<file path="src/rtl/cpu_pkg.sv">
// Shared types and widths for the load/store datapath: address/data/register-index
// widths, the memory access FSM state encoding, and the store-protection test.
package cpu_pkg;

  localparam int DATA_W = 8;
  localparam int ADDR_W = 8;
  localparam int RD_W   = 3;

  typedef enum logic [1:0] {
    ST_IDLE   = 2'd0,
    ST_ACCESS = 2'd1,
    ST_RESP   = 2'd2
  } mau_state_e;

  function automatic logic addr_protected(input logic [ADDR_W-1:0] addr,
                                          input logic [ADDR_W-1:0] lo);
    return (addr >= lo);
  endfunction

endpackage

</file>
<file path="src/rtl/wrap_counter8.sv">
// Free-running event counter: increments on en, wraps 8'hFF -> 8'h00,
// cleared asynchronously by rst_n.
module wrap_counter8
  import cpu_pkg::*;
(
  input  logic              clk,
  input  logic              rst_n,
  input  logic              en,
  output logic [DATA_W-1:0] cnt
);

  always_ff @(posedge clk or negedge rst_n) begin
    if (!rst_n) begin
      cnt <= '0;
    end else if (en) begin
      cnt <= cnt + 1'b1;
    end
  end

endmodule

</file>
<file path="src/rtl/mem_access_unit.sv">
// Single-outstanding load/store unit between a request port, a data memory and a
// register write-back port. Stores at or above PROTECT_LO are rejected with store_err.
module mem_access_unit
  import cpu_pkg::*;
#(
  parameter logic [ADDR_W-1:0] PROTECT_LO = 8'hF0
) (
  input  logic              clk,
  input  logic              rst_n,

  input  logic              req_valid,
  output logic              req_ready,
  input  logic              req_write,
  input  logic [ADDR_W-1:0] req_addr,
  input  logic [DATA_W-1:0] req_wdata,
  input  logic [RD_W-1:0]   req_rd,

  output logic              mem_enable,
  output logic              mem_write,
  output logic [ADDR_W-1:0] read_addr,
  output logic [ADDR_W-1:0] write_addr,
  output logic [DATA_W-1:0] write_data,
  input  logic [DATA_W-1:0] read_data,

  output logic              wb_valid,
  input  logic              wb_ready,
  output logic [RD_W-1:0]   wb_rd,
  output logic [DATA_W-1:0] wb_data,

  output logic              store_err,
  output logic [DATA_W-1:0] load_cnt,
  output logic [DATA_W-1:0] store_cnt
);

  mau_state_e        state_q;
  logic              wr_q;
  logic [ADDR_W-1:0] addr_q;
  logic [DATA_W-1:0] wdata_q;
  logic [RD_W-1:0]   rd_q;

  logic              accept;
  logic              req_prot;
  logic              wb_fire;

  assign req_ready = (state_q == ST_IDLE);
  assign accept    = req_valid && req_ready;
  assign req_prot  = addr_protected(req_addr, PROTECT_LO);
  assign wb_fire   = wb_valid && wb_ready;

  assign read_addr  = addr_q;
  assign write_addr = addr_q;
  assign write_data = wdata_q;

  // Memory strobes are flops set on the accept edge, so the memory sees a clean
  // level for exactly the ACCESS cycle and reset removes them without a clock.
  always_ff @(posedge clk or negedge rst_n) begin
    if (!rst_n) begin
      state_q    <= ST_IDLE;
      wr_q       <= 1'b0;
      addr_q     <= '0;
      wdata_q    <= '0;
      rd_q       <= '0;
      mem_enable <= 1'b0;
      mem_write  <= 1'b0;
      store_err  <= 1'b0;
      wb_valid   <= 1'b0;
      wb_rd      <= '0;
      wb_data    <= '0;
    end else begin
      mem_enable <= 1'b0;
      mem_write  <= 1'b0;
      store_err  <= 1'b0;
      case (state_q)
        ST_IDLE: begin
          if (accept) begin
            wr_q       <= req_write;
            addr_q     <= req_addr;
            wdata_q    <= req_wdata;
            rd_q       <= req_rd;
            mem_enable <= 1'b1;
            mem_write  <= req_write && !req_prot;
            store_err  <= req_write && req_prot;
            state_q    <= ST_ACCESS;
          end
        end
        ST_ACCESS: begin
          if (wr_q) begin
            state_q <= ST_IDLE;
          end else begin
            wb_data  <= read_data;
            wb_rd    <= rd_q;
            wb_valid <= 1'b1;
            state_q  <= ST_RESP;
          end
        end
        ST_RESP: begin
          if (wb_ready) begin
            wb_valid <= 1'b0;
            state_q  <= ST_IDLE;
          end
        end
        default: begin
          state_q <= ST_IDLE;
        end
      endcase
    end
  end

  wrap_counter8 u_load_cnt (
    .clk   (clk),
    .rst_n (rst_n),
    .en    (wb_fire),
    .cnt   (load_cnt)
  );

  wrap_counter8 u_store_cnt (
    .clk   (clk),
    .rst_n (rst_n),
    .en    (mem_write),
    .cnt   (store_cnt)
  );

endmodule
</file>
<file path="config.mk">
export PLATFORM = ihp-sg13g2
export DESIGN_NAME = mem_access_unit
export DESIGN_NICKNAME = d
export VERILOG_FILES = /design/src/rtl/cpu_pkg.sv /design/src/rtl/wrap_counter8.sv /design/src/rtl/mem_access_unit.sv
export SDC_FILE = /design/constraint.sdc
export NUM_CORES = 1
export LEC_CHECK = 0
export BUFFER_PORTS_ARGS = -buffer_cell sg13g2_buf_1
export CAP_MARGIN = 0
export CELL_PAD_IN_SITES_DETAIL_PLACEMENT = 1
export CELL_PAD_IN_SITES_GLOBAL_PLACEMENT = 1
export CORE_ASPECT_RATIO = 0.9
export CORE_UTILIZATION = 25
export DETAILED_ROUTE_END_ITERATION = 8
export PLACE_DENSITY = 0.58
export SLEW_MARGIN = 30
export SYNTH_ARGS = -nofsm -noshare
export SYNTH_HDL_FRONTEND = slang
export SYNTH_SLANG_ARGS = --single-unit
</file>
<file path="constraint.sdc">
create_clock -name clk -period 1.74 [get_ports clk]
set_input_delay 0.522 -clock clk [delete_from_list [all_inputs] [get_ports clk]]
set_output_delay 0.522 -clock clk [all_outputs]
set_load 0.01 [all_outputs]
</file>
# Word level (Yosys, flattened, before mapping)
# Index checks and enable logic that the tools add are counted.
# word_totals
reg_bits,53
input_bits,32
out_inout_bits,56
wordCells,46
# op_classes
add_sub_neg,2
magnitude_cmp,1
n_eq_ne,5
mux,13
bitwise,1
n_reduce_logical,11
# op_table
operator,count
$add 8x1->8 const B,2
$ge 8x8->1 const B,1
$mux 1,8
$mux 2,3
$pmux 2 s3,1
$reduce_and 2->1,3
$logic_and 1x1->1,4
$ne 2x2->1 const B,2
$reduce_and 3->1,1
$eq 2x1->1 const B,1
$eq 2x2->1 const B,1
$logic_not 2->1,1
$ne 2x1->1 const B,1
$pmux 1 s2,1
$reduce_bool 2->1,1
$logic_not 1->1,1
$not 1->1,1

# Depth between registers and ports, before layout
# Gate-level depths: netlist of run 1.
# depth
word_depth,5
ltp_mapped,5
depth_no_buf,4

# Modules after synthesis
# A second synthesis of run 1 with hierarchy kept.
# unflattened
cells_unflattened,143
area_unflattened_um2,3839.3
# modules_own_cells
module,instances,cells_each,area_each_um2,seq_area_each_um2
mem_access_unit,1,95,2670.8,1812.6
wrap_counter8,2,24,584.2,391.9

# Least setup slack after synthesis of run 1
# OpenSTA, ideal clock, no wires.
# synth_path
path_kind,input -> register
from,input port wb_ready
to,register u_load_cnt.cnt[6]
setup_time_ps,123
arrival_time_ps,988
path_slack_ps,628
cell_stages,4
n_path_buf,1
path_cell_list,and4_1 -> buf_2 -> nand4_1 -> xnor2_1
# synth_via
elab_chain_len,1
# synth_rtl
item,line_no,source
"start, declared",mem_access_unit.sv:26,"input logic wb_ready,"
$logic_and 1x1->1,mem_access_unit.sv:48,assign wb_fire = wb_valid && wb_ready;
"end signal, assigned",wrap_counter8.sv:16,cnt <= cnt + 1'b1;
"end, declared",wrap_counter8.sv:9,output logic [DATA_W-1:0] cnt
# Every way passes these cells.
# A chain may end at the register's enable or synchronous reset.

# Final worst setup path of run 1
# layout_path
from,register state_q[1]
to,output port req_ready
# layout_via
elab_chain_len,1
# layout_rtl
item,line_no,source
"start, declared",mem_access_unit.sv:35,mau_state_e state_q;
"start signal, assigned",mem_access_unit.sv:58,state_q <= ST_IDLE;
"start signal, assigned",mem_access_unit.sv:83,state_q <= ST_ACCESS;
"start signal, assigned",mem_access_unit.sv:88,state_q <= ST_IDLE;
$logic_not 2->1,mem_access_unit.sv:45,assign req_ready = (state_q == ST_IDLE);
"end, declared",mem_access_unit.sv:12,"output logic req_ready,"
# Every way passes these cells.

==> results.py, run 1 <==
metrics = {
    "drt": {
        "first_pass_iters": 4,
        "route.detailed.drc": 0,
        "drt_iter0_drc": 41,
        "ant_nets": 0,
        "vias": 1297,
        "routed_wl_um": 7231,
        "wire_per_inst_um": 29.39,
        "viasPerCell": 5.272,
    },
    "global_route": {
        "grt_usage": 0.04061,
        "grt_pass1_vias": 1536,
        "grt_pass1_wl_um": 11110,
        "antenna_found_initial": 0,
        "grt_start_max_net_pins": 9,
        "gr-total-overflow": 0,
    },
    "floorplanning": {
        "n_tap_cell": 0,
        "die_y_um": 152.8,
        "die_w_um": 165.9,
        "boundaryPins": 88,
        "core-area_mm2": 0.01481,
        "initial_core_util": 0.2605,
        "dieArea_mm2": 0.02536,
        "fp-row-count": 30,
    },
    "flow_run": {
        "maxCapViolations": 0,
    },
    "logic_synthesis": {
        "ys_types": 24,
        "synthesis.nets": 177,
        "yosys_warnings": 1,
        "ys_seq_elements": 53,
        "synthesis.area_mm2": 0.003857,
        "syn_avg_cell_area_um2": 26.60,
        "netlist_instances": 145,
        "yosysSeqAreaShare": 0.6731,
    },
    "timing": {
        "clock.fmax_mhz": 846.7,
        "drv_slew": 0,
        "worst_pin_slew_ns": 0.2924,
        "setup_viol": 0,
        "finalHoldViolations": 0,
        "slew_headroom": 0.8834,
        "whs_ns": 0.2910,
        "fanout_violations": 0,
        "setup-tns-final_ns": 0,
        "finClkSkew_ns": 0.005411,
        "fin_crit_ns": 1.181,
        "post-route-period-util": 0.6788,
        "setup_ws_ns": 0.5589,
        "rsz0062_at_grt": "no",
    },
    "cts": {
        "root_buffer": "buf_4",
        "clock_path_buffers": 2,
        "cts_hold_buf": 0,
        "cts_tree": "built",
        "ctsResizeCount": 0,
        "clkTransAtPathRegs_ns": 0.05,
        "cts_setup_buffers": 0,
        "cts_sinks": 53,
        "cts_max_level": 3,
        "numCtsBuffers": 9,
        "insertion_delay_ns": 0.23,
    },
    "placement": {
        "post_dp_cell_area_mm2": 0.004476,
        "dp_slack_ns": 0.3977,
        "hpwlAfterDp_um": 5897,
        "gp_congestion": 0.5289,
        "io_buffers": 87,
    },
    "hold_path": {
        "worst_hold_path_type": "reg -> reg",
    },
    "cells_and_area": {
        "antenna_cells": 0,
        "final_area_mm2": 0.004623,
        "final_common_cell": "buf_1",
        "layout_common_cells": "buf_1, dfrbpq_1, mux2_1",
        "areaGrowthSynthToFinish_pct": 19.85,
        "drive_gt1_frac": 0.1098,
        "multi_input_area_mm2": 0.001105,
        "utilization": 0.3123,
        "fillCellCount": 1043,
        "nets": 277,
        "seqCellArea_mm2": 0.002596,
    },
    "worst_setup_path": {
        "cp_cell_sequence": "nor2_2 -> buf_1",
        "critPathKind": "reg -> out",
        "critPathMaxFanout": 4,
        "worstSetupEndpointType": "output port",
        "cp.arrival_ns": 0.66,
        "slowest_stage": "dfrbpq_1",
        "cp.required_ns": 1.22,
        "cp-start-kind": "flop",
        "crit_path_max_incr_delay_ns": 0.22,
    },
    "pwr": {
        "p_seq_frac": 0.642,
        "p_clk_frac": 0.116,
        "switching_share": 0.2287,
        "p_int_mw": 3.059,
        "switchingPower_mw": 0.9076,
        "p_leak_nw": 639.6,
        "powerDensity_mw_per_mm2": 858.2,
        "comb_power_share": 0.242,
        "max-vdd-ir-drop_mv": 9.596,
    },
    "status": {
        "run_status": "completed",
    },
}
power groups by stage:
| stage | sequential, mW | clock (mW) | combinational (mW) |
|---|---|---|---|
| 3_3_place_gp | 2.58 | 0 | 0.996 |
| 5_1_grt | 2.61 | 0.529 | 1.07 |
| 6_report | 2.55 | 0.459 | 0.961 |
| 3_5_place_dp | 2.59 | 0 | 0.999 |
| 4_1_cts | 2.56 | 0.486 | 1.00 |
| 2_1_floorplan | 2.63 | 0 | 0.558 |
sequential cells by signal, summed over array words and instances (netlist names):
register and count:
read_addr 8, u_load_cnt.cnt 8, u_store_cnt.cnt 8, wb_data 8, write_data 8, rd_q 3
wb_rd 3, state_q 2, mem_enable 1, mem_write 1, store_err 1, wb_valid 1
wr_q 1
stage by stage:
| step | power, mW | instances |
|---|---|---|
| floorplan | 3.183 | 145 |
| global placement | 3.579 | 234 |
| detailed placement | 3.586 | 234 |
| CTS | 4.053 | 246 |
| global route | 4.210 | 246 |
| finish | 3.968 | 246 |
path summary, 6_finish.rpt:
| path | from | to | slack [ns] | cells past startpoint |
|---|---|---|---|---|
| setup / recovery | state_q[1] | req_ready | 0.56 | 2 |
| hold / removal | u_load_cnt.cnt[1] | u_load_cnt.cnt[1] | 0.29 | 1 |
| setup reg to reg | state_q[1] | rd_q[2] | 0.67 | 5 |
| hold reg to reg | u_load_cnt.cnt[1] | u_load_cnt.cnt[1] | 0.29 | 1 |
| max in group asynchronous | rst_n | u_store_cnt.cnt[1] | 0.75 | 3 |
| min in group asynchronous | rst_n | wb_data[7] | 0.61 | 1 |
area by class of cell:
type	instances	area share
Multi-Input combinational cell	78	0.2390
Clock inverter	3	0.003532
Timing Repair Buffer	100	0.1613
Inverter	3	0.006279
Sequential cell	53	0.5616
Clock buffer	9	0.02826
cells in the mapped netlist, drive strengths merged:
| cell type | instances | share of area |
|---|---|---|
| dfrbpq | 53 | 0.67 |
| mux2 | 31 | 0.15 |
| xnor2 | 13 | 0.049 |
| buf | 11 | 0.033 |
| nand2 | 8 | 0.016 |
| nand3 | 5 | 0.012 |
| nand4 | 4 | 0.011 |
| nor2 | 4 | 0.0085 |
| and2 | 3 | 0.0071 |
| inv | 3 | 0.0075 |
| xor2 | 3 | 0.011 |
| and4 | 2 | 0.0075 |
| a21oi | 1 | 0.0024 |
| and3 | 1 | 0.0033 |
| nand2b | 1 | 0.0024 |
| nor3 | 1 | 0.0024 |
| o21ai | 1 | 0.0024 |
cell families after synthesis:
logic type | Yosys count | synth area share
and+or+nand+nor | 29 | 0.07008
DFF | 53 | 0.6731
xor gates and xnor gates | 16 | 0.06021
AOI/OAI and AO/OA | 2 | 0.004704
buffers and inverters | 14 | 0.04045
muxes | 31 | 0.1515
routing by layer:
metal / routed length (µm) / vias to the layer above / share of wire / global-route usage
Metal2: 3961 / 564 / 0.55 / 0.09915
Metal4: 1 / 0 / 0.00014 / 0
Metal3: 3268 / 2 / 0.45 / 0.06696
Metal5: 0 / - / 0 / 0
Metal1: - / 731 / - / -
critical path, delay by kind of cell (launching register included):
| family | cells | cell delay, ns |
|---|---|---|
| flops | 1 | 0.22 |
| buf+inv | 1 | 0.12 |
| simple gates | 1 | 0.09 |
Note: power is estimated with default switching activity, not from simulation.
==> run 2: changes to the inputs <==
- clock period: 1.74 -> 1.2 ns (I/O delays scaled with it)
==> run 2 against run 1 <==
  * Global-route usage down 0.066 points
  * Hold slack worse by 0.0040 ns
  * Critical endpoint unchanged
  * Largest power group unchanged
  * Critical path type unchanged
  * Total power up 46%
  * Via count down 1.3%
  * Critical path depth unchanged
  * Combinational power up 49%
  * Setup slack worse by 0.38 ns
  * Sequential cell count unchanged
  * Non-clock buffer count up 5
==> results.py, run 2 (synthesized netlist as in run 1, its figures left out) <==
metrics = {
    "cells_and_area": {
        "antenna_cells": 0,
        "final_common_cell": "buf_1",
        "nets": 282,
        "areaGrowthSynthToFinish_pct": 21.50,
        "utilization": 0.3165,
        "drive_gt1_frac": 0.1235,
        "layout_common_cells": "buf_1, dfrbpq_1, mux2_1",
        "fillCellCount": 1039,
    },
    "flow_run": {
        "maxCapViolations": 0,
    },
    "drt": {
        "wire_per_inst_um": 28.45,
        "metal3_length_um": 3069,
        "first_pass_iters": 4,
        "wl_metal4_um": 23,
        "dr.max_layer_used": "Metal4",
        "routed_wl_um": 7140,
        "vias": 1280,
        "viasPerCell": 5.100,
        "wl_metal2_um": 4047,
        "route.detailed.drc": 0,
        "drt_iter0_drc": 21,
        "ant_nets": 0,
    },
    "floorplanning": {
        "fp-row-count": 30,
        "die_y_um": 152.8,
        "n_tap_cell": 0,
        "die_w_um": 165.9,
        "initial_core_util": 0.2605,
        "dieArea_mm2": 0.02536,
        "boundaryPins": 88,
        "core-area_mm2": 0.01481,
    },
    "cts": {
        "ctsResizeCount": 0,
        "numCtsBuffers": 9,
        "cts_hold_buf": 0,
        "cts_setup_buffers": 0,
        "root_buffer": "buf_4",
        "cts_max_level": 3,
        "cts_tree": "built",
        "clkTransAtPathRegs_ns": 0.05,
        "insertion_delay_ns": 0.23,
        "cts_sinks": 53,
        "clock_path_buffers": 2,
    },
    "worst_setup_path": {
        "crit_path_max_incr_delay_ns": 0.21,
        "cp.arrival_ns": 0.66,
        "cp_cell_sequence": "nor2_2 -> buf_1",
        "critPathMaxFanout": 4,
        "worstSetupEndpointType": "output port",
        "crit_family": "flip-flops",
        "critPathKind": "reg -> out",
        "cp-start-kind": "flop",
        "path_buf_inv": 1,
        "slowest_stage": "dfrbpq_1",
        "cp.required_ns": 0.84,
    },
    "pwr": {
        "powerDensity_mw_per_mm2": 1233,
        "finalPower_mw": 5.780,
        "max-vdd-ir-drop_mv": 5.217,
        "p_leak_nw": 636.3,
    },
    "timing": {
        "setup-tns-final_ns": 0,
        "drv_slew": 0,
        "finalHoldViolations": 0,
        "post-route-period-util": 0.8474,
        "rsz0062_at_grt": "no",
        "worst_pin_slew_ns": 0.1944,
        "setup_ws_ns": 0.1831,
        "whs_ns": 0.2870,
        "finClkSkew_ns": 0.004544,
        "fanout_violations": 0,
        "clock.fmax_mhz": 983.4,
        "fin_crit_ns": 1.017,
        "slew_headroom": 0.9225,
        "setup_viol": 0,
    },
    "placement": {
        "dp_slack_ns": 0.1530,
        "io_buffers": 87,
        "gp_congestion": 0.5175,
        "hpwlAfterDp_um": 5902,
    },
    "global_route": {
        "grt_start_max_net_pins": 9,
        "antenna_found_initial": 0,
        "grt_pass1_vias": 1511,
        "grt_pass1_wl_um": 10870,
        "gr-total-overflow": 0,
        "grt_usage": 0.03995,
    },
    "status": {
        "run_status": "completed",
    },
    "hold_path": {
        "worst_hold_path_type": "reg -> reg",
    },
}
[run 2: final timing paths]
kind,start,to,slack [ns],cells after the start
worst max-delay path,state_q[0],req_ready,0.18,2
worst min-delay path,u_load_cnt.cnt[7],u_load_cnt.cnt[7],0.29,1
worst max register to register,state_q[0],write_data[4],0.27,5
worst min register to register,u_load_cnt.cnt[7],u_load_cnt.cnt[7],0.29,1
max in group asynchronous,rst_n,read_addr[5],0.54,3
min in group asynchronous,rst_n,read_addr[6],0.45,2
[run 2: metrics by stage]
stage / area (µm²) / instances
finish: 4687 / 251
global route: 4687 / 251
CTS: 4687 / 251
detailed placement: 4540 / 239
global placement: 4540 / 239
floorplan: 3857 / 145
[run 2: area by class of cell]
type / instances / area (µm²) / area share
multi-input combinational: 78 / 1105 / 0.2358
clock inverter: 3 / 16.33 / 0.003484
timing repair buffer: 105 / 809.2 / 0.1727
inverter: 3 / 29.03 / 0.006194
clock buffer: 9 / 130.6 / 0.02787
sequential: 53 / 2596 / 0.5540
[run 2: power by group]
part	internal [mW]	switching, mW
Sequential	3.39	0.308
Clock	0.284	0.374
Combinational	0.793	0.635
[run 2: routing by layer]
layer / global-route usage / up-vias
Metal3: 0.06154 / 4
Metal1: - / 741
Metal5: 0 / -
Metal4: 0 / 0
Metal2: 0.1033 / 535
==> run 3: changes to the inputs <==
- ABC_AREA: not set -> 1
- PLACE_DENSITY: 0.58 -> 0.61
- clock period: 1.2 -> 0.9 ns (I/O delays scaled with it)
==> run 3 against run 2 <==
  * Clock skew shrank 0.00051 ns
  * Core utilization rose by 2.2 points
  * Die area up 0.48%
  * Critical endpoint is now u_store_cnt.cnt[5]
  * Largest cell class unchanged
  * Highest routed layer unchanged
==> results.py, run 3 <==
metrics = {
    "timing": {
        "finClkSkew_ns": 0.004033,
        "drv_slew": 0,
        "setup_viol": 0,
        "clock.fmax_mhz": 1149,
        "finalHoldViolations": 0,
        "setup-tns-final_ns": 0,
        "rsz0062_at_grt": "yes",
        "post-route-period-util": 0.9673,
        "worst_pin_slew_ns": 0.2180,
        "fin_crit_ns": 0.8706,
        "fanout_violations": 0,
        "slew_headroom": 0.9130,
    },
    "floorplanning": {
        "fp-row-count": 30,
        "dieArea_mm2": 0.02548,
        "n_tap_cell": 0,
        "boundaryPins": 88,
        "core-area_mm2": 0.01486,
        "initial_core_util": 0.2612,
        "die_w_um": 166.3,
        "die_y_um": 153.2,
    },
    "placement": {
        "gp_congestion": 0.5102,
        "placedCellCount": 276,
        "hpwlAfterDp_um": 6168,
        "post_dp_cell_area_mm2": 0.004692,
        "io_buffers": 87,
    },
    "cells_and_area": {
        "final_area_mm2": 0.005035,
        "utilization": 0.3388,
        "drive_gt1_frac": 0.1913,
        "antenna_cells": 0,
        "nets": 329,
        "fillCellCount": 1064,
        "finalNonFillerCells": 298,
        "layout_common_cells": "buf_1, dfrbpq_1, inv_1",
        "final_common_cell": "buf_1",
        "areaGrowthSynthToFinish_pct": 29.73,
    },
    "cts": {
        "insertion_delay_ns": 0.24,
        "cts_hold_buf": 0,
        "cts_sinks": 53,
        "clkTransAtPathRegs_ns": 0.05,
        "clock_path_buffers": 2,
        "cts_max_level": 3,
        "numCtsBuffers": 9,
        "cts_tree": "built",
        "root_buffer": "buf_4",
    },
    "worst_setup_path": {
        "critPathKind": "reg -> reg",
        "worstSetupEndpointType": "flop",
        "slowest_stage": "dfrbpq_2",
        "critPathMaxFanout": 4,
        "cp.required_ns": 1.02,
        "crit_path_max_incr_delay_ns": 0.20,
        "cp.arrival_ns": 0.99,
        "cp_cell_sequence": "nand2_2 -> nor3_2 -> buf_1 -> nand3_1 -> xnor2_1",
        "cp-start-kind": "flop",
    },
    "logic_synthesis": {
        "synthesis.area_mm2": 0.003881,
        "synthSimpleGateAreaFrac": 0.09397,
        "synth_top_area_frac": 0.6690,
        "syn_avg_cell_area_um2": 22.05,
        "ys_types": 21,
        "synth.area.top_cells": "dfrbpq_1, mux2_1, inv_1, nand2_1, xnor2_1",
        "synthesis.nets": 208,
        "yosysSeqAreaShare": 0.6690,
        "synth.area.mux_share": 0.1029,
        "synth_compound_area_frac": 0.03506,
        "synth_top_area_cell": "dfrbpq_1",
        "yosysMostFrequentCell": "dfrbpq_1",
        "ys_seq_elements": 53,
        "netlist_instances": 176,
        "yosys_warnings": 1,
        "synth_commonest_cells": "dfrbpq_1, inv_1, mux2_1",
        "synth_top_flop_cell": "dfrbpq_1",
        "synth_comb_area_leader": "multiplexers",
        "synth-xor-area-share": 0.03740,
    },
    "global_route": {
        "grt_start_max_net_pins": 9,
        "grt_usage": 0.04338,
        "antenna_found_initial": 0,
        "grt_pass1_wl_um": 11910,
        "grt_pass1_vias": 1730,
        "gr-total-overflow": 0,
    },
    "pwr": {
        "p_leak_nw": 616.8,
        "max-vdd-ir-drop_mv": 8.241,
        "powerDensity_mw_per_mm2": 1610,
    },
    "hold_path": {
        "worst_hold_path_type": "in -> reg",
    },
    "flow_run": {
        "maxCapViolations": 0,
    },
    "drt": {
        "wire_per_inst_um": 25.93,
        "ant_nets": 0,
        "routed_wl_um": 7727,
        "first_pass_iters": 4,
        "route.detailed.drc": 0,
        "vias": 1511,
        "viasPerCell": 5.070,
        "drt_iter0_drc": 57,
    },
    "status": {
        "run_status": "completed",
    },
}
-- run 3: per-layer routing --
| metal | wire length [µm] | GRT usage |
|---|---|---|
| Metal4 | 10 | 0 |
| Metal3 | 3586 | 0.07390 |
| Metal2 | 4130 | 0.1027 |
| Metal5 | 0 | 0 |
-- run 3: cell families (layout without fill, tap and decap cells) --
logic type / Yosys count / in the layout
and+or+nand+nor: 41 / 41
AOI/OAI and AO/OA: 15 / 15
buffers and inverters: 35 / 157
xor gates and xnor gates: 10 / 10
muxes: 22 / 22
DFF: 53 / 53
-- run 3: metrics by stage --
stage / setup WS [ns] / hold WS [ns] / total power, mW
2_1_floorplan: 0.05833 / 0.2712 / 6.113
3_3_place_gp: -0.05124 / 0.2701 / 7.020
3_5_place_dp: -0.09141 / 0.2754 / 7.077
4_1_cts: 0.0009017 / 0.1916 / 8.047
5_1_grt: -0.09798 / 0.1803 / 8.618
6_report: 0.02945 / 0.2055 / 8.109
-- run 3: worst paths after layout --
path	startpoint	endpoint	slack [ns]	depth (start not counted)
worst max-delay path	mem_write	u_store_cnt.cnt[5]	0.03	5
worst min-delay path	req_rd[0]	rd_q[0]	0.21	3
worst max register to register	mem_write	u_store_cnt.cnt[5]	0.03	5
worst min register to register	u_store_cnt.cnt[7]	u_store_cnt.cnt[7]	0.27	1
max in group asynchronous	rst_n	read_addr[2]	0.38	3
min in group asynchronous	rst_n	write_data[7]	0.34	2
-- run 3: layout make-up --
cell class	count	area (µm²)	area share
clock buffers	9	130.6	0.02595
multi-input cells	88	1065	0.2115
clock inverters	3	16.33	0.003243
inverters	22	119.8	0.02378
repair buffers	123	1085	0.2155
flip-flops and latches	53	2618	0.5200
-- run 3: worst max-delay path: cells and delay by family, from the launching register on --
kind	cells	cell delay (ns)
DFF	1	0.20
and+or+nand+nor	3	0.33
xor gates and xnor gates	1	0.11
buffers and inverters	1	0.11
-- run 3: repair_timing --
action	in CTS	in global routing
setup buffers	1	11
gates resized for setup	14	18
endpoints found under the hold margin	0	0
setup endpoints to repair	8	20
pin swaps	0	8
-- run 3: where the power goes --
group	internal, mW	switching [mW]
clock	0.378	0.489
combinational	1.21	1.07
sequential	4.59	0.367
